## config.mk

```make
export PLATFORM = ihp-sg13g2
export DESIGN_NAME = cu_fsm_mc
export DESIGN_NICKNAME = d
export VERILOG_FILES = /design/src/rtl/cu_fsm_mc.sv
export SDC_FILE = /design/constraint.sdc
export NUM_CORES = 1
export LEC_CHECK = 0
export BUFFER_PORTS_ARGS = -buffer_cell sg13g2_buf_2
export CORE_UTILIZATION = 34
export DETAILED_ROUTE_END_ITERATION = 16
export HOLD_SLACK_MARGIN = 0.06
export MAX_ROUTING_LAYER = Metal4
export PLACE_DENSITY_LB_ADDON = 0.25
export SETUP_SLACK_MARGIN = 0.02
export SLEW_MARGIN = 0
export SYNTH_ARGS = -nofsm -noshare
export SYNTH_HDL_FRONTEND = slang
export SYNTH_SLANG_ARGS = --single-unit
```

## constraint.sdc

```tcl
create_clock -name clk -period 1.3 [get_ports clk]
set_input_delay 0.26 -clock clk [delete_from_list [all_inputs] [get_ports clk]]
set_output_delay 0.26 -clock clk [all_outputs]
set_load 0.02 [all_outputs]
```

## src/rtl/cu_fsm_mc.sv

```systemverilog
// Multi-cycle DLX control unit: sequences one instruction through DECODE/EXECUTE/MEMORY/WRITEBACK.
// Define CU_FSM_OUT_REG_EN to register cw/done/illegal/mem_timeout (one cycle later).
module cu_fsm_mc #(
  parameter int FUNC_SIZE    = 11,
  parameter int OP_CODE_SIZE = 6,
  parameter int CW_SIZE      = 13,
  parameter int WAIT_MAX     = 15
) (
  input  logic                    clk,
  input  logic                    rst,
  input  logic                    instr_valid,
  output logic                    instr_ready,
  input  logic [OP_CODE_SIZE-1:0] opcode,
  input  logic [FUNC_SIZE-1:0]    func,
  input  logic                    mem_ready,
  output logic [CW_SIZE-1:0]      cw,
  output logic                    busy,
  output logic                    done,
  output logic                    illegal,
  output logic                    mem_timeout
);

  localparam int CNT_W = $clog2(WAIT_MAX + 1);

  localparam logic [OP_CODE_SIZE-1:0] OP_RTYPE = OP_CODE_SIZE'('h00);
  localparam logic [OP_CODE_SIZE-1:0] OP_ADDI  = OP_CODE_SIZE'('h08);
  localparam logic [OP_CODE_SIZE-1:0] OP_NOP   = OP_CODE_SIZE'('h15);
  localparam logic [OP_CODE_SIZE-1:0] OP_LW    = OP_CODE_SIZE'('h23);
  localparam logic [OP_CODE_SIZE-1:0] OP_SW    = OP_CODE_SIZE'('h2B);

  localparam logic [FUNC_SIZE-1:0] FN_ADD = FUNC_SIZE'('h20);
  localparam logic [FUNC_SIZE-1:0] FN_SUB = FUNC_SIZE'('h22);
  localparam logic [FUNC_SIZE-1:0] FN_AND = FUNC_SIZE'('h24);
  localparam logic [FUNC_SIZE-1:0] FN_OR  = FUNC_SIZE'('h25);

  localparam logic [1:0] ALU_ADD = 2'b00;
  localparam logic [1:0] ALU_SUB = 2'b01;
  localparam logic [1:0] ALU_AND = 2'b10;
  localparam logic [1:0] ALU_OR  = 2'b11;

  typedef enum logic [2:0] {
    S_IDLE,
    S_DECODE,
    S_EXECUTE,
    S_MEMORY,
    S_WRITEBACK
  } state_t;

  state_t                  state, nxt;
  logic [OP_CODE_SIZE-1:0] op_q;
  logic [FUNC_SIZE-1:0]    fn_q;
  logic [CNT_W-1:0]        wcnt;

  logic       is_rtype, is_addi, is_lw, is_sw, is_nop, legal;
  logic [1:0] alu;

  logic [12:0]        cw_c;
  logic [CW_SIZE-1:0] cw_full;
  logic               done_c, ill_c, to_c;

  // Instruction class decode from the latched fields
  always_comb begin
    is_rtype = 1'b0;
    is_addi  = 1'b0;
    is_lw    = 1'b0;
    is_sw    = 1'b0;
    is_nop   = 1'b0;
    alu      = ALU_ADD;
    case (op_q)
      OP_RTYPE: begin
        is_rtype = 1'b1;
        case (fn_q)
          FN_ADD:  alu = ALU_ADD;
          FN_SUB:  alu = ALU_SUB;
          FN_AND:  alu = ALU_AND;
          FN_OR:   alu = ALU_OR;
          default: is_rtype = 1'b0;
        endcase
      end
      OP_ADDI: is_addi = 1'b1;
      OP_LW:   is_lw   = 1'b1;
      OP_SW:   is_sw   = 1'b1;
      OP_NOP:  is_nop  = 1'b1;
      default: ;
    endcase
    legal = is_rtype | is_addi | is_lw | is_sw | is_nop;
  end

  always_comb begin
    nxt    = state;
    cw_c   = '0;
    done_c = 1'b0;
    ill_c  = 1'b0;
    to_c   = 1'b0;
    case (state)
      S_IDLE: begin
        if (instr_valid) nxt = S_DECODE;
      end
      S_DECODE: begin
        if (!legal) begin
          ill_c = 1'b1;
          nxt   = S_IDLE;
        end else begin
          if (!is_nop) begin
            cw_c[12] = 1'b1;
            cw_c[11] = is_rtype | is_sw;
            cw_c[10] = 1'b1;
          end
          nxt = S_EXECUTE;
        end
      end
      S_EXECUTE: begin
        if (!is_nop) begin
          cw_c[9]   = 1'b1;
          cw_c[8]   = ~is_rtype;
          cw_c[7:6] = alu;
          cw_c[5]   = 1'b1;
        end
        nxt = S_MEMORY;
      end
      S_MEMORY: begin
        if (!is_nop) begin
          cw_c[4] = is_lw;
          cw_c[3] = is_sw;
          cw_c[2] = 1'b1;
        end
        if (is_lw || is_sw) begin
          // mem_ready in the last allowed wait cycle still completes the access
          if (mem_ready) begin
            done_c = is_sw;
            nxt    = is_sw ? S_IDLE : S_WRITEBACK;
          end else if (wcnt == CNT_W'(WAIT_MAX - 1)) begin
            to_c = 1'b1;
            nxt  = S_IDLE;
          end
        end else begin
          nxt = S_WRITEBACK;
        end
      end
      S_WRITEBACK: begin
        if (!is_nop) begin
          cw_c[1] = is_lw;
          cw_c[0] = 1'b1;
        end
        done_c = 1'b1;
        nxt    = S_IDLE;
      end
      default: nxt = S_IDLE;
    endcase
  end

  always_ff @(posedge clk) begin
    if (rst) begin
      state <= S_IDLE;
      op_q  <= '0;
      fn_q  <= '0;
      wcnt  <= '0;
    end else begin
      state <= nxt;
      if (state == S_IDLE && instr_valid) begin
        op_q <= opcode;
        fn_q <= func;
      end
      if (state == S_MEMORY && nxt == S_MEMORY) wcnt <= wcnt + 1'b1;
      else                                      wcnt <= '0;
    end
  end

  always_comb begin
    cw_full       = '0;
    cw_full[12:0] = cw_c;
  end

  assign instr_ready = (state == S_IDLE);
  assign busy        = (state != S_IDLE);

`ifdef CU_FSM_OUT_REG_EN
  always_ff @(posedge clk) begin
    if (rst) begin
      cw          <= '0;
      done        <= 1'b0;
      illegal     <= 1'b0;
      mem_timeout <= 1'b0;
    end else begin
      cw          <= cw_full;
      done        <= done_c;
      illegal     <= ill_c;
      mem_timeout <= to_c;
    end
  end
`else
  assign cw          = cw_full;
  assign done        = done_c;
  assign illegal     = ill_c;
  assign mem_timeout = to_c;
`endif

endmodule

```

## ihp-sg13g2_excerpts/config.mk

```make
# Some lines of ihp-sg13g2/config.mk
# A value set with ?= is a default, which the design's own settings replace.
export DONT_USE_CELLS += \
sg13g2_lgcp_1 \
sg13g2_sighold \
sg13g2_slgcp_1 \
sg13g2_dfrbp_2
export MIN_ROUTING_LAYER    ?= Metal2
export MAX_ROUTING_LAYER    ?= Metal5
```

## ihp-sg13g2_excerpts/tech.lef

```lef
# Some lines of ihp-sg13g2/lef/sg13g2_tech.lef
LAYER Metal1
  TYPE ROUTING ;
  DIRECTION HORIZONTAL ;
  PITCH 0.42 ;
  WIDTH 0.16 ;
END Metal1
LAYER Metal2
  TYPE ROUTING ;
  DIRECTION VERTICAL ;
  PITCH 0.48 ;
  WIDTH 0.20 ;
END Metal2
LAYER Metal3
  TYPE ROUTING ;
  DIRECTION HORIZONTAL ;
  PITCH 0.42 ;
  WIDTH 0.20 ;
END Metal3
LAYER Metal4
  TYPE ROUTING ;
  DIRECTION VERTICAL ;
  PITCH 0.48 ;
  WIDTH 0.20 ;
END Metal4
LAYER Metal5
  TYPE ROUTING ;
  DIRECTION HORIZONTAL ;
  PITCH 0.42 ;
  WIDTH 0.20 ;
END Metal5
# Some lines of ihp-sg13g2/lef/sg13g2_stdcell.lef
SITE CoreSite
  CLASS CORE ;
  SIZE 0.48 BY 3.78 ;
END CoreSite
```

## ihp-sg13g2_excerpts/setRC.tcl

```tcl
# Some lines of ihp-sg13g2/setRC.tcl
# Resistance in kohm and capacitance in pF, per um of wire. Final timing uses extracted values instead.
set_layer_rc -layer Metal2 -resistance 2.53519E-03 -capacitance 1.69121E-04
set_layer_rc -layer Metal3 -resistance 1.54329E-03 -capacitance 1.82832E-04
set_layer_rc -layer Metal4 -resistance 6.31424E-04 -capacitance 1.66454E-04
set_layer_rc -layer Metal5 -resistance 6.84051E-04 -capacitance 8.57431E-05
set_wire_rc -signal -resistance 2.07259E-03 -capacitance 1.73072E-04
set_wire_rc -clock -resistance 2.48603E-03 -capacitance 1.44812E-04
```

## ihp-sg13g2_excerpts/cells.lib

```liberty
/* Parts of the Liberty data used for synthesis and timing (excerpt, values as in the source).
   Cells: for some kinds of gate, the type with the most total area after synthesis of run 1. Some
   cells of the worst setup path after synthesis of run 1 are included. Some of that path's arcs
   have their delay table, in full. Everything else is left out. */
/* ihp-sg13g2/lib/sg13g2_stdcell_typ_1p20V_25C.lib */
library (sg13g2_stdcell_typ_1p20V_25C) {
  delay_model : table_lookup;
  capacitive_load_unit (1,pf);
  leakage_power_unit : "1pW";
  time_unit : "1ns";
  voltage_unit : "1V";
  input_threshold_pct_fall : 50;
  input_threshold_pct_rise : 50;
  nom_temperature : 25;
  nom_voltage : 1.2;
  output_threshold_pct_fall : 50;
  output_threshold_pct_rise : 50;
  slew_lower_threshold_pct_fall : 20;
  slew_lower_threshold_pct_rise : 20;
  slew_upper_threshold_pct_fall : 80;
  slew_upper_threshold_pct_rise : 80;
  operating_conditions (sg13g2_stdcell_typ_1p20V_25C) {
    process : 1;
    temperature : 25;
    voltage : 1.2;
  }
  lu_table_template (TIMING_DELAY_7x7ds1) {
    variable_1 : input_net_transition;
    variable_2 : total_output_net_capacitance;
  }
  cell (sg13g2_a21oi_1) {
    area : 9.072;
    cell_leakage_power : 114.477;
    pin (Y) {
      direction : "output";
      function : "!((A1*A2)+B1)";
    }
    pin (A1) {
      direction : "input";
      capacitance : 0.00301392;
    }
    pin (A2) {
      direction : "input";
      capacitance : 0.00304949;
    }
    pin (B1) {
      direction : "input";
      capacitance : 0.00287829;
    }
  }
  cell (sg13g2_dfrbpq_1) {
    area : 48.9888;
    cell_leakage_power : 510.516;
    pin (Q) {
      direction : "output";
      function : "IQ";
      timing () {
        related_pin : "CLK";
        timing_sense : non_unate;
        timing_type : rising_edge;
        cell_fall (TIMING_DELAY_7x7ds1) {
          index_1 ("0.0186, 0.0966, 0.174, 0.3294, 0.6408, 1.263, 2.5074");
          index_2 ("0.001, 0.0234, 0.039, 0.0648, 0.108, 0.18, 0.3");
          values ( \
            "0.154285, 0.209118, 0.243731, 0.300859, 0.396453, 0.555453, 0.820278", \
            "0.191894, 0.246853, 0.281603, 0.338701, 0.434144, 0.593605, 0.857955", \
            "0.217177, 0.272107, 0.306819, 0.363899, 0.459339, 0.618299, 0.883161", \
            "0.253708, 0.308658, 0.343414, 0.400468, 0.495945, 0.654813, 0.919667", \
            "0.304544, 0.359502, 0.394272, 0.451322, 0.546755, 0.705678, 0.97054", \
            "0.373717, 0.428682, 0.463415, 0.520528, 0.615938, 0.774976, 1.03977", \
            "0.460282, 0.51517, 0.549932, 0.607023, 0.702482, 0.861511, 1.12629" \
          );
        }
      }
    }
    pin (CLK) {
      direction : "input";
      capacitance : 0.00276968;
    }
    pin (D) {
      direction : "input";
      capacitance : 0.00141962;
    }
    pin (RESET_B) {
      direction : "input";
      capacitance : 0.00508666;
    }
    ff (IQ,IQN) {
      clear : "RESET_B'";
      clocked_on : "CLK";
      next_state : "D";
    }
  }
  cell (sg13g2_nand2_1) {
    area : 7.2576;
    cell_leakage_power : 81.2456;
    pin (Y) {
      direction : "output";
      function : "!(A*B)";
    }
    pin (A) {
      direction : "input";
      capacitance : 0.00288593;
    }
    pin (B) {
      direction : "input";
      capacitance : 0.00297812;
    }
  }
  cell (sg13g2_nand3_1) {
    area : 9.072;
    pin (Y) {
      direction : "output";
      function : "!(A*B*C)";
      timing () {
        related_pin : "B";
        timing_sense : negative_unate;
        timing_type : combinational;
        cell_fall (TIMING_DELAY_7x7ds1) {
          index_1 ("0.0186, 0.0966, 0.174, 0.3294, 0.6408, 1.263, 2.5074");
          index_2 ("0.001, 0.0234, 0.039, 0.0648, 0.108, 0.18, 0.3");
          values ( \
            "0.0533148, 0.188643, 0.281644, 0.435409, 0.692412, 1.12095, 1.83511", \
            "0.0793009, 0.223065, 0.316535, 0.470481, 0.727995, 1.15692, 1.87092", \
            "0.0964369, 0.254611, 0.349713, 0.504202, 0.761771, 1.19054, 1.9057", \
            "0.119542, 0.308527, 0.411013, 0.569884, 0.82877, 1.25777, 1.97299", \
            "0.151558, 0.395689, 0.514605, 0.689952, 0.960926, 1.39386, 2.10871", \
            "0.19783, 0.52577, 0.675432, 0.886294, 1.19177, 1.65365, 2.38264", \
            "0.268195, 0.709684, 0.911292, 1.18024, 1.55747, 2.09096, 2.88425" \
          );
        }
      }
    }
    pin (A) {
      direction : "input";
      capacitance : 0.00287977;
    }
    pin (B) {
      direction : "input";
      capacitance : 0.00300949;
    }
    pin (C) {
      direction : "input";
      capacitance : 0.00297917;
    }
  }
  cell (sg13g2_nor3_2) {
    area : 16.3296;
    pin (Y) {
      direction : "output";
      function : "!(A+B+C)";
      timing () {
        related_pin : "A";
        timing_sense : negative_unate;
        timing_type : combinational;
        cell_rise (TIMING_DELAY_7x7ds1) {
          index_1 ("0.0186, 0.0966, 0.174, 0.3294, 0.6408, 1.263, 2.5074");
          index_2 ("0.001, 0.0468, 0.078, 0.1296, 0.216, 0.36, 0.6");
          values ( \
            "0.0698204, 0.274513, 0.411829, 0.638429, 1.01783, 1.65016, 2.70379", \
            "0.0948904, 0.301871, 0.439684, 0.66699, 1.04692, 1.67923, 2.73304", \
            "0.109775, 0.323608, 0.461461, 0.688967, 1.06903, 1.70201, 2.75691", \
            "0.128533, 0.362803, 0.502901, 0.731004, 1.11134, 1.74478, 2.79978", \
            "0.149125, 0.428172, 0.57874, 0.814054, 1.19694, 1.83053, 2.88534", \
            "0.168562, 0.527175, 0.698296, 0.957682, 1.35908, 2.00138, 3.05584", \
            "0.199321, 0.666973, 0.881741, 1.18385, 1.63132, 2.31513, 3.39595" \
          );
        }
      }
    }
    pin (A) {
      direction : "input";
      capacitance : 0.00575969;
    }
    pin (B) {
      direction : "input";
      capacitance : 0.0057518;
    }
    pin (C) {
      direction : "input";
      capacitance : 0.00557185;
    }
  }
}
```

== Yosys cells after proc, flatten, opt, wreduce, memory -nomap -nowiden ==
Cells that the tools add are included.
Word-level totals
  flip-flop bits (word level): 24
  bits of input ports: 21
  output and inout bits: 18
  word-level logic and storage cells: 67
Operators by class
  add/sub/neg operators: 1
  eq/ne operators: 14
  muxes and demuxes: 33
  bitwise gates (word level): 7
  reductions and logical operators: 8
Operator list (count)
  11-bit by 6-bit == test with 1-bit output, second input constant: 4
  3-bit two-way mux: 10
  1-bit two-way mux: 14
  6-bit == test, second input constant: 2
  3-bit one-hot mux with 4 select lines: 1
  5-bit two-way mux: 2
  3-bit by 2-bit == test with 1-bit output, second input constant: 3
  2-bit two-way mux: 4
  6-bit by 4-bit == test with 1-bit output, second input constant: 1
  6-bit by 5-bit == test with 1-bit output, second input constant: 1
  6-bit logical NOT: 1
  2-bit one-hot mux with 3 select lines: 1
  1-bit OR: 5
  4-bit by 1-bit adder with 4-bit output, second input constant: 1
  4-bit == test, second input constant: 1
  4-bit OR reduction: 1
  3-bit by 1-bit == test with 1-bit output, second input constant: 1
  3-bit == test, second input constant: 1
  3-bit logical NOT: 1
  3-bit nonzero test: 1
  1-bit logical AND: 2
  1-bit NOT: 2
  1-bit one-hot mux with 2 select lines: 1
  2-bit OR reduction: 1
  1-bit logical OR: 1

== Depth between registers and ports, before layout ==
Gate-level depths: netlist of run 1.
  depth in word-level cells: 14
  depth in mapped cells: 6
  depth with buffers taken out: 5

== Worst setup path after synthesis of run 1 ==
OpenSTA, ideal clock, no wires.
  path type: register -> output
  start point: reg fn_q[7]
  end point: out cw[12]
  arrival time: 1.102 ns
  data required time: 1.040 ns
  slack: -0.062 ns
  stages on the path, launching flop included: 7
  cells stage by stage: dfrbpq_1 nor4_1 nand3_1 nor3_2 a21oi_1 nor3_1 buf_1
On the way
  cells in the longest elaborated chain, start to end: 10
  elaborated cells between the ends (all ways): 13
Ends and longest elaborated chain
  start: declaration: RTL line 51  | logic [FUNC_SIZE-1:0] fn_q;
  start signal: assignment: RTL line 162  | fn_q <= func;
  11-bit by 6-bit == test with 1-bit output: RTL line 72  | case (fn_q)
  4-bit OR reduction (no source line) (*)
  1-bit two-way mux (*): RTL line 72
  1-bit two-way mux (*): RTL line 69  | case (op_q)
  1-bit OR (*) (4 in a row): RTL line 86  | legal = is_rtype | is_addi | is_lw | is_sw | is_nop;
  3-bit two-way mux (*): RTL line 100  | if (!legal) begin
  3-bit two-way mux (*): RTL line 95  | case (state)
  end: declaration: RTL line 16  | output logic [CW_SIZE-1:0] cw,
Mark *: on every way between the ends. The rest lies on a longest branch, timed or not.

== Worst setup path after layout of run 1 ==
  start point: reg op_q[0]
  end point: out cw[6]
On the way
  cells in the longest elaborated chain, start to end: 4
  elaborated cells between the ends (all ways): 6
Ends and longest elaborated chain
  start: declaration: RTL line 50  | logic [OP_CODE_SIZE-1:0] op_q;
  start signal: assignment: RTL line 161  | op_q <= opcode;
  6-bit by 5-bit == test with 1-bit output / 6-bit logical NOT (equally long branches): RTL line 69
  1-bit two-way mux / 2-bit two-way mux (equally long branches): RTL line 69
  5-bit two-way mux (*): RTL line 113  | if (!is_nop) begin
  5-bit two-way mux (*): RTL line 95
Marked as above.

== Use of the excerpt's cells after synthesis of run 1 ==
Instances and area
  dfrbpq_1: count 24, area of all instances 1175.7 sq um
  nand2_1: count 37, area of all instances 268.5 sq um
  a21oi_1: count 22, area of all instances 199.6 sq um
  nand3_1: count 6, area of all instances 54.4 sq um
  nor3_2: count 2, area of all instances 32.7 sq um
  other types (21): count 69, area of all instances 651.4 sq um
  all cells: count 160, area of all instances 2382.3 sq um

== Worst setup path after synthesis of run 1, arc by arc ==
OpenSTA, ideal clock, no wires.
Start of the path
  path type: register -> output
  clock arrival at the launching flip-flop: 0.0000 ns
Arcs
  dfrbpq_1: timing arc CLK->Q, edges rise->fall, input transition 0.0000 ns, load 0.0059 pF, arc delay 0.1572 ns
  nor4_1: timing arc A->Y, edges fall->rise, input transition 0.0284 ns, load 0.0031 pF, arc delay 0.1443 ns
  nand3_1: timing arc B->Y, edges rise->fall, input transition 0.1186 ns, load 0.0088 pF, arc delay 0.1359 ns
  nor3_2: timing arc A->Y, edges fall->rise, input transition 0.1052 ns, load 0.0154 pF, arc delay 0.1616 ns
  a21oi_1: timing arc B1->Y, edges rise->fall, input transition 0.1370 ns, load 0.0028 pF, arc delay 0.0573 ns
  nor3_1: timing arc C->Y, edges fall->rise, input transition 0.0486 ns, load 0.0223 pF, arc delay 0.2572 ns
  buf_1: timing arc A->X, edges rise->rise, input transition 0.3106 ns, load 0.0200 pF, arc delay 0.1883 ns
At the end point
  arrival time: 1.1018 ns
  data required time: 1.0400 ns
  slack: -0.0618 ns

==> results of run 1 <==
kinds of logic (layout without fill, tap and decap cells):
group	after synthesis	in the layout	share of synthesized area, %
XOR/XNOR	3	3	1.83
AND/OR/NAND/NOR	89	89	31.8
buffers and inverters	14	75	5.41
AO/OA/AOI/OAI	29	29	11.3
other	1	24	0.305
flip-flops	24	24	49.4
critical path: cells and delay by family (launching register included):
family                 cells  cell delay, ps
AND/OR/NAND/NOR            4             570
flip-flops                 1             190
buffers and inverters      2             190
synthesized netlist by cell type (2+ instances only):
library cell / count / area, um^2
nor3_1: 8 / 72.6
nand2_1: 37 / 269
o21ai_1: 5 / 45.4
nor4_1: 3 / 32.7
dfrbpq_1: 24 / 1180
buf_8: 2 / 47.2
xor2_1: 2 / 29.0
nand2b_1: 2 / 18.1
inv_1: 7 / 38.1
nor2b_1: 5 / 45.4
a21oi_1: 22 / 200
a21o_1: 2 / 25.4
nor2_2: 2 / 21.8
buf_1: 4 / 29.0
and2_1: 2 / 18.1
nand3_1: 6 / 54.4
nand2_2: 2 / 21.8
nor3_2: 2 / 32.7
or2_1: 4 / 36.3
nor2_1: 13 / 94.3
final timing paths:
check | from | to | cells past startpoint
max reg2reg | op_q[1] | state[1] | 8
max | op_q[0] | cw[6] | 6
min reg2reg | fn_q[10] | fn_q[10] | 2
min | rst | fn_q[0] | 2
final cells by class:
cell class | count | share of cell area (%)
repair buffers | 63 | 19.3
clock buffers | 5 | 2.23
inverters | 7 | 1.17
multi-input cells | 121 | 35.5
tie cells | 24 | 5.35
flip-flops and latches | 24 | 36.5
where the power goes:
group	internal, uW	switching, uW	total, uW
registers	1040	15.3	1050
clock network	142	156	298
logic	71.8	86.9	159
total	1250	258	1510
sequential cells by signal, indices dropped and copies added (netlist names):
register,count
wcnt,4
state,3
fn_q,11
op_q,6
stage by stage:
stage                     total power (uW)  setup TNS (ps)  worst slack, ps  hold slack, ps
after floorplan                       1150               0             55.9             278
after global placement                1200               0             24.9             289
after detailed placement              1200               0             5.59             292
after CTS                             1500            -704             -106             227
after global routing                  1570           -1610             -218             219
final                                 1510            -749             -116             230
placed cells by master, fill, tap and decap left out, types with 3 or more instances in the layout:
| master | count |
|---|---|
| nor4_2 | 3 |
| dfrbpq_2 | 7 |
| nor2_1 | 12 |
| dfrbpq_1 | 17 |
| buf_8 | 6 |
| tiehi | 24 |
| buf_1 | 17 |
| nand2_1 | 37 |
| buf_2 | 40 |
| nor2_2 | 3 |
| a21oi_1 | 20 |
| buf_4 | 5 |
| o21ai_1 | 5 |
| nor3_2 | 7 |
| or2_1 | 4 |
| nor2b_1 | 4 |
| nor3_1 | 3 |
| nand3_1 | 6 |
| inv_1 | 7 |
repair_timing:
action / CTS / global route
setup buffers: 6 / 5
pin swaps: 9 / 11
hold buffers: 0 / 0
endpoints found under the setup margin: 12 / 14
resized for setup: 9 / 20
metal layers:
layer / vias to the layer above / part of all wire (%) / track usage (%)
Metal2: 520 / 54 / 11.1
Metal3: 8 / 45 / 7.96
Metal1: 697 / - / -
Metal4: 0 / 1.2 / 0.101
Metal5: - / 0 / -
==> results.py, run 1 <==
metrics = {
    "sta": {
        "period_share_pct": 109,
        "rsz0062_at_grt": "true",
        "max_slew.worst_pin.slew_ps": 173,
        "fmax_ghz": 0.706,
        "drv_fanout": 0,
        "maxSlewViolCount": 0,
        "worst_slack_ps": -116,
        "min_period_ps": 1420,
        "slew_headroom_pct": 93.1,
        "hold_viol_final": 0,
        "skew_ps": 3.30,
        "setup_viol": 9,
    },
    "global_routing": {
        "grt_pass1_wl_um": 7400,
        "antenna_found_initial": 0,
        "overflow": 0,
        "grt_util_all_layers_pct": 6.54,
        "first_global_vias": 1319,
        "grt_max_degree": 9,
    },
    "detailed_routing": {
        "wl_metal2_um": 2550,
        "route.metal4.wl_um": 58,
        "via_count": 1225,
        "first_pass_iters": 3,
        "wl_metal3_um": 2140,
        "via_per_inst": 5.02,
        "wl_um": 4750,
        "wl_per_cell_um": 19.5,
        "drcViolationCount": 0,
        "drt_iter0_drc": 58,
        "drtAntennaViolNets": 0,
    },
    "floorplan": {
        "n_tap_cell": 0,
        "num_rows": 21,
        "fp.dieW_um": 119,
        "fp.dieH_um": 119,
        "core-area_mm2": 0.00659,
        "die_area_mm2": 0.0141,
        "ios": 39,
        "initial_core_util_pct": 36.1,
    },
    "final_layout": {
        "drive_gt1_share_pct": 31.6,
        "instances_no_fill": 244,
        "fin_util_pct": 49.4,
        "synthToLayoutAreaGrowth_pct": 36.8,
        "fin_nets": 267,
        "design_area_mm2": 0.00326,
        "nFillCells": 418,
        "multi_input_area_mm2": 0.00116,
        "antenna_cells": 0,
        "ff_latch_area_mm2": 0.00119,
    },
    "worst_setup_path": {
        "ff2ff_setup_slack_ps": 140,
        "cp-start-kind": "flip-flop",
        "crit_required_ps": 1040,
        "crit_slowest_cell": "dfrbpq_2",
        "crit_top_cell": "nor4_2",
        "slowest_delay_ps": 190,
        "crit_fanout": 2,
        "cp.arrival_ps": 1160,
        "end_kind": "primary output",
        "path_cells": "nor4_2, nand3_1, buf_1, nor4_2, nor2b_2, buf_8",
        "critical_path_class": "reg2out",
    },
    "flow_run": {
        "drv_cap": 0,
    },
    "logic_synthesis": {
        "synth_flop_cell": "dfrbpq_1",
        "seq_area_frac_synth_pct": 49.4,
        "netlist_instances": 160,
        "yosysWarnings": 1,
        "synth.avg_cell_area_um2": 14.9,
        "synth_area_mm2": 0.00238,
        "yosysUniqueCellTypes": 26,
        "ys_ff_latch": 24,
    },
    "outcome": {
        "status": "finished with violations",
        "violations": "negative setup slack",
    },
    "clock_tree": {
        "htreeDepth": 2,
        "clk_path_buf_depth": 2,
        "cts_made_buffers": 5,
        "cts_tree": "built",
        "clkTransAtPathRegs_ps": 40,
        "clock_latency_ps": 190,
        "cts_root_buf": "buf_4",
        "cts.sinks": 24,
    },
    "power": {
        "cellLeakagePower_uw": 0.221,
        "peakVddDrop_uv": 2800,
        "power_density_mw_per_mm2": 464,
    },
    "place": {
        "post_dp_cell_area_mm2": 0.00293,
        "io_buffers": 38,
        "placedCellCount": 228,
        "globalplace.congestion": 0.582,
        "dp_hpwl_um": 3710,
    },
    "worst_hold_path": {
        "hold_class": "in2reg",
    },
}
No activity file was read; power rests on OpenSTA's default activity.
==> run 2: changes to the inputs <==
GPL_TIMING_DRIVEN = 0   (was default)
clock period = 1.48 ns   (was 1.3 ns; I/O delays follow)
==> results.py, run 2 (synthesis gave the netlist of run 1 again) <==
metrics = {
    "final_layout": {
        "fin_util_pct": 47.6,
        "fin_nets": 264,
        "layout_commonest_cell": "buf_2",
        "largest_registers": "fn_q x11, op_q x6, wcnt x4",
        "antenna_cells": 0,
        "design_area_mm2": 0.00314,
        "largest_reg_flops": 11,
        "synthToLayoutAreaGrowth_pct": 31.8,
        "mostFrequentLayoutCells": "buf_2 (39), nand2_1 (37), tiehi (24), a21oi_1 (22), dfrbpq_1 (19)",
        "regMostFlops": "fn_q",
        "drive_gt1_share_pct": 27.0,
    },
    "sta": {
        "setup_viol": 0,
        "fmax_ghz": 0.684,
        "skew_ps": 0.683,
        "period_share_pct": 98.8,
        "drv_fanout": 0,
        "max_slew.worst_pin.slew_ps": 247,
        "hold_viol_final": 0,
        "hold_ws_ps": 252,
        "rsz0062_at_grt": "true",
        "maxSlewViolCount": 0,
        "slew_headroom_pct": 90.1,
        "min_period_ps": 1460,
    },
    "global_routing": {
        "grt_pass1_wl_um": 7170,
        "grt_util_all_layers_pct": 6.42,
        "antenna_found_initial": 0,
        "first_global_vias": 1293,
        "overflow": 0,
        "grt_max_degree": 9,
    },
    "detailed_routing": {
        "drtAntennaViolNets": 0,
        "wl_per_cell_um": 19.2,
        "drt_iter0_drc": 80,
        "via_count": 1215,
        "wl_um": 4620,
        "first_pass_iters": 4,
        "drcViolationCount": 0,
        "via_per_inst": 5.04,
    },
    "worst_hold_path": {
        "hold_class": "in2reg",
        "holdCritStartpoint": "rst",
    },
    "power": {
        "peakVddDrop_uv": 2830,
        "total_power_uw": 1310,
        "cellLeakagePower_uw": 0.227,
        "power_density_mw_per_mm2": 419,
    },
    "floorplan": {
        "num_rows": 21,
        "die_area_mm2": 0.0141,
        "n_tap_cell": 0,
        "ios": 39,
        "core-area_mm2": 0.00659,
        "initial_core_util_pct": 36.1,
        "fp.dieH_um": 119,
        "fp.dieW_um": 119,
    },
    "worst_setup_path": {
        "crit_fanout": 5,
        "r2r_start": "state[0]",
        "cp.arrival_ps": 1170,
        "cp-start-kind": "flip-flop",
        "ff2ff_setup_slack_ps": 260,
        "worstSetupStartpoint": "op_q[1]",
        "end_kind": "primary output",
        "critical_path_class": "reg2out",
        "crit_required_ps": 1180,
    },
    "clock_tree": {
        "htreeDepth": 2,
        "cts.sinks": 24,
        "clk_path_buf_depth": 2,
        "cts_made_buffers": 5,
        "cts_tree": "built",
        "cts_root_buf": "buf_4",
        "clock_latency_ps": 190,
        "clkTransAtPathRegs_ps": 40,
    },
    "place": {
        "globalplace.congestion": 0.584,
        "io_buffers": 37,
        "post_dp_cell_area_mm2": 0.00291,
        "dp_hpwl_um": 3540,
    },
    "outcome": {
        "status": "finished clean",
    },
    "flow_run": {
        "drv_cap": 0,
    },
}
## run 2: changes by cell type in the layout (fill, tap and decap cells not counted), moves of 2 or more
cell,before,now
a21oi_1,20,22
nor3_2,7,4
dfrbpq_2,7,5
a21oi_2,2,0
buf_8,6,2
dfrbpq_1,17,19
nor3_1,3,6
## run 2: power by group
group / total [uW] / internal, uW / switching [uW]
clock network: 255 / 124 / 131
logic: 132 / 59.3 / 72.6
registers: 926 / 912 / 14.2
total: 1310 / 1100 / 218
## run 2: final timing paths
| path | depth (start not counted) | end |
|---|---|---|
| max | 6 | cw[6] |
| min | 2 | fn_q[4] |
| max reg2reg | 7 | op_q[1] |
| min reg2reg | 2 | fn_q[3] |
## run 2: repair_timing
| item | in CTS | in global routing |
|---|---|---|
| pin swaps | 7 | 5 |
| setup endpoints to repair | 9 | 10 |
| hold buffers | 0 | 0 |
| setup buffers | 10 | 2 |
| hold endpoints to repair | 0 | 0 |
| resized for setup | 7 | 6 |
## run 2: layout make-up
class | instances | area (um^2)
Sequential cell | 24 | 1180
Clock buffer | 5 | 72.6
Fill cell | 410 | 3450
Timing Repair Buffer | 53 | 455
Buffer | 7 | 90.7
Tie cell | 24 | 174
Inverter | 7 | 38.1
Multi-Input combinational cell | 121 | 1120
## run 2: layer usage
| metal | global-route usage, % | routed length, um |
|---|---|---|
| Metal4 | 0 | 47 |
| Metal2 | 10.9 | 2370 |
| Metal5 | - | 0 |
| Metal3 | 7.88 | 2200 |
## run 2: worst max-delay path, stage by stage, from the launching register on
cell and delay (ps):
dfrbpq_2 210, nor3_2 110, nand3_1 130, buf_1 110, nor4_2 170, nor2b_1 130
buf_2 110
## run 2: per-stage QoR
step           TNS (ps)  worst slack [ps]  std cells
3_5_place_dp          0              52.5        224
5_1_grt            -364             -74.6        241
4_1_cts               0              13.9        239
6_report              0              17.1        241
3_3_place_gp          0              22.2        220
2_1_floorplan         0              82.2        183
==> run 3: changes to the inputs <==
CORE_MARGIN = 30   (was default)
CORE_UTILIZATION = 25   (was 34)
REMOVE_ABC_BUFFERS = 1   (was default)
==> results.py, run 3 (synthesis gave the netlist of run 1 again) <==
metrics = {
    "final_layout": {
        "largest_reg_flops": 11,
        "antenna_cells": 0,
        "layout_commonest_cell": "buf_2",
        "fin_nets": 262,
        "synthToLayoutAreaGrowth_pct": 32.1,
        "fin_util_pct": 34.4,
        "largest_registers": "fn_q x11, op_q x6, wcnt x4",
        "mostFrequentLayoutCells": "buf_2 (38), nand2_1 (37), tiehi (24), a21oi_1 (21)",
        "drive_gt1_share_pct": 28.9,
        "regMostFlops": "fn_q",
    },
    "place": {
        "globalplace.congestion": 0.634,
        "io_buffers": 38,
        "dp_hpwl_um": 4390,
    },
    "detailed_routing": {
        "via_per_inst": 4.94,
        "drcViolationCount": 0,
        "wl_metal3_um": 2320,
        "drtAntennaViolNets": 0,
        "route.metal4.wl_um": 120,
        "drt_iter0_drc": 47,
        "wl_per_cell_um": 22.7,
        "via_count": 1181,
        "wl_um": 5440,
        "first_pass_iters": 4,
        "wl_metal2_um": 3000,
    },
    "worst_setup_path": {
        "cp.arrival_ps": 1190,
        "cp-start-kind": "flip-flop",
        "critical_path_class": "reg2out",
        "worst_r2r_path_depth": 7,
        "crit_required_ps": 1180,
        "path_cells": "nor4_2, nand3_1, buf_1, nor4_2, nor2b_2, buf_8",
        "end_kind": "primary output",
        "crit_fanout": 3,
        "crit_slowest_cell": "dfrbpq_2",
        "slowest_delay_ps": 200,
        "crit_top_cell": "nor4_2",
    },
    "clock_tree": {
        "cts_made_buffers": 5,
        "cts_root_buf": "buf_4",
        "cts.sinks": 24,
        "htreeDepth": 2,
        "postCtsHoldBufs": 0,
        "clk_path_buf_depth": 2,
        "clock_latency_ps": 190,
        "clkTransAtPathRegs_ps": 50,
        "cts_tree": "built",
    },
    "sta": {
        "rsz0062_at_grt": "true",
        "period_share_pct": 100,
        "slew_headroom_pct": 91.0,
        "hold_ws_ps": 272,
        "fmax_ghz": 0.673,
        "hold_viol_final": 0,
        "maxSlewViolCount": 0,
        "skew_ps": 5.76,
        "setup_viol": 2,
        "worst_slack_ps": -5.86,
        "drv_fanout": 0,
        "min_period_ps": 1490,
        "max_slew.worst_pin.slew_ps": 225,
    },
    "power": {
        "power_density_mw_per_mm2": 417,
        "pwr-share-comb_pct": 9.3,
        "peakVddDrop_uv": 3020,
        "cellLeakagePower_uw": 0.383,
        "p_clk_share_pct": 20.1,
        "p_switching_uw": 227,
        "switching_share_pct": 17.3,
        "power.share.sequential_pct": 70.5,
        "internal-power_uw": 1090,
    },
    "worst_hold_path": {
        "min_path_cells": 3,
        "hold_class": "in2reg",
    },
    "global_routing": {
        "grt_max_degree": 9,
        "first_global_vias": 1241,
        "antenna_found_initial": 0,
        "overflow": 0,
        "grt_util_all_layers_pct": 4.18,
        "grt_pass1_wl_um": 8020,
    },
    "floorplan": {
        "n_tap_cell": 0,
        "fp.dieW_um": 158,
        "fp.dieH_um": 158,
        "ios": 39,
        "die_area_mm2": 0.0248,
        "num_rows": 25,
        "initial_core_util_pct": 26.0,
        "core-area_mm2": 0.00916,
    },
    "outcome": {
        "status": "finished with violations",
        "violations": "negative setup slack",
    },
    "flow_run": {
        "drv_cap": 0,
    },
}
## run 3: layout make-up
cell class,count,area [um^2]
Multi-Input combinational cell,121,1150
Tie cell,24,174
Timing Repair Buffer,58,523
Fill cell,631,6010
Clock buffer,5,72.6
Inverter,7,38.1
Sequential cell,24,1190
## run 3: timing repair
action | in CTS | in global routing
pin swaps | 7 | 8
setup buffers | 9 | 4
gates cloned | 0 | 0
endpoints found under the setup margin | 10 | 17
resized for setup | 8 | 13
endpoints found under the hold margin | 0 | 0
## run 3: worst paths after layout
path | startpoint | to | slack (ps)
setup / recovery | op_q[0] | cw[6] | -6
hold / removal | opcode[4] | op_q[4] | 270
setup reg to reg | state[2] | op_q[2] | 240
hold reg to reg | fn_q[3] | fn_q[3] | 300
## run 3: power by group through the flow
stage               Clock, uW  Combinational (uW)  Sequential [uW]
finish                    265                 123              927
global placement            0                 106              935
CTS                       283                 120              925
detailed placement          0                 113              935
floorplan                   0                62.5              931
global route              307                 140              928
## run 3: worst max-delay path, delay by kind of cell, from the launching register on
kind,cells,cell delay (ps)
simple gates,4,610
flops,1,200
buf+inv,2,200
## run 3: routing by layer
| layer | share of wire [%] | GRT usage (%) |
|---|---|---|
| Metal2 | 55 | 7.42 |
| Metal3 | 43 | 4.91 |
| Metal4 | 2.2 | 0 |
| Metal5 | 0 | - |
## run 3: metrics by stage
stage / cell area, um^2 / worst slack [ps] / setup TNS [ps] / cells / power [uW]
6_report: 3150 / -5.86 / -10.2 / 239 / 1310
5_1_grt: 3150 / -102 / -413 / 239 / 1370
4_1_cts: 3050 / -25.9 / -36.8 / 235 / 1330
3_5_place_dp: 2850 / 31.6 / 0 / 221 / 1050
3_3_place_gp: 2800 / 39.1 / 0 / 214 / 1040
2_1_floorplan: 2460 / 72.4 / 0 / 176 / 994
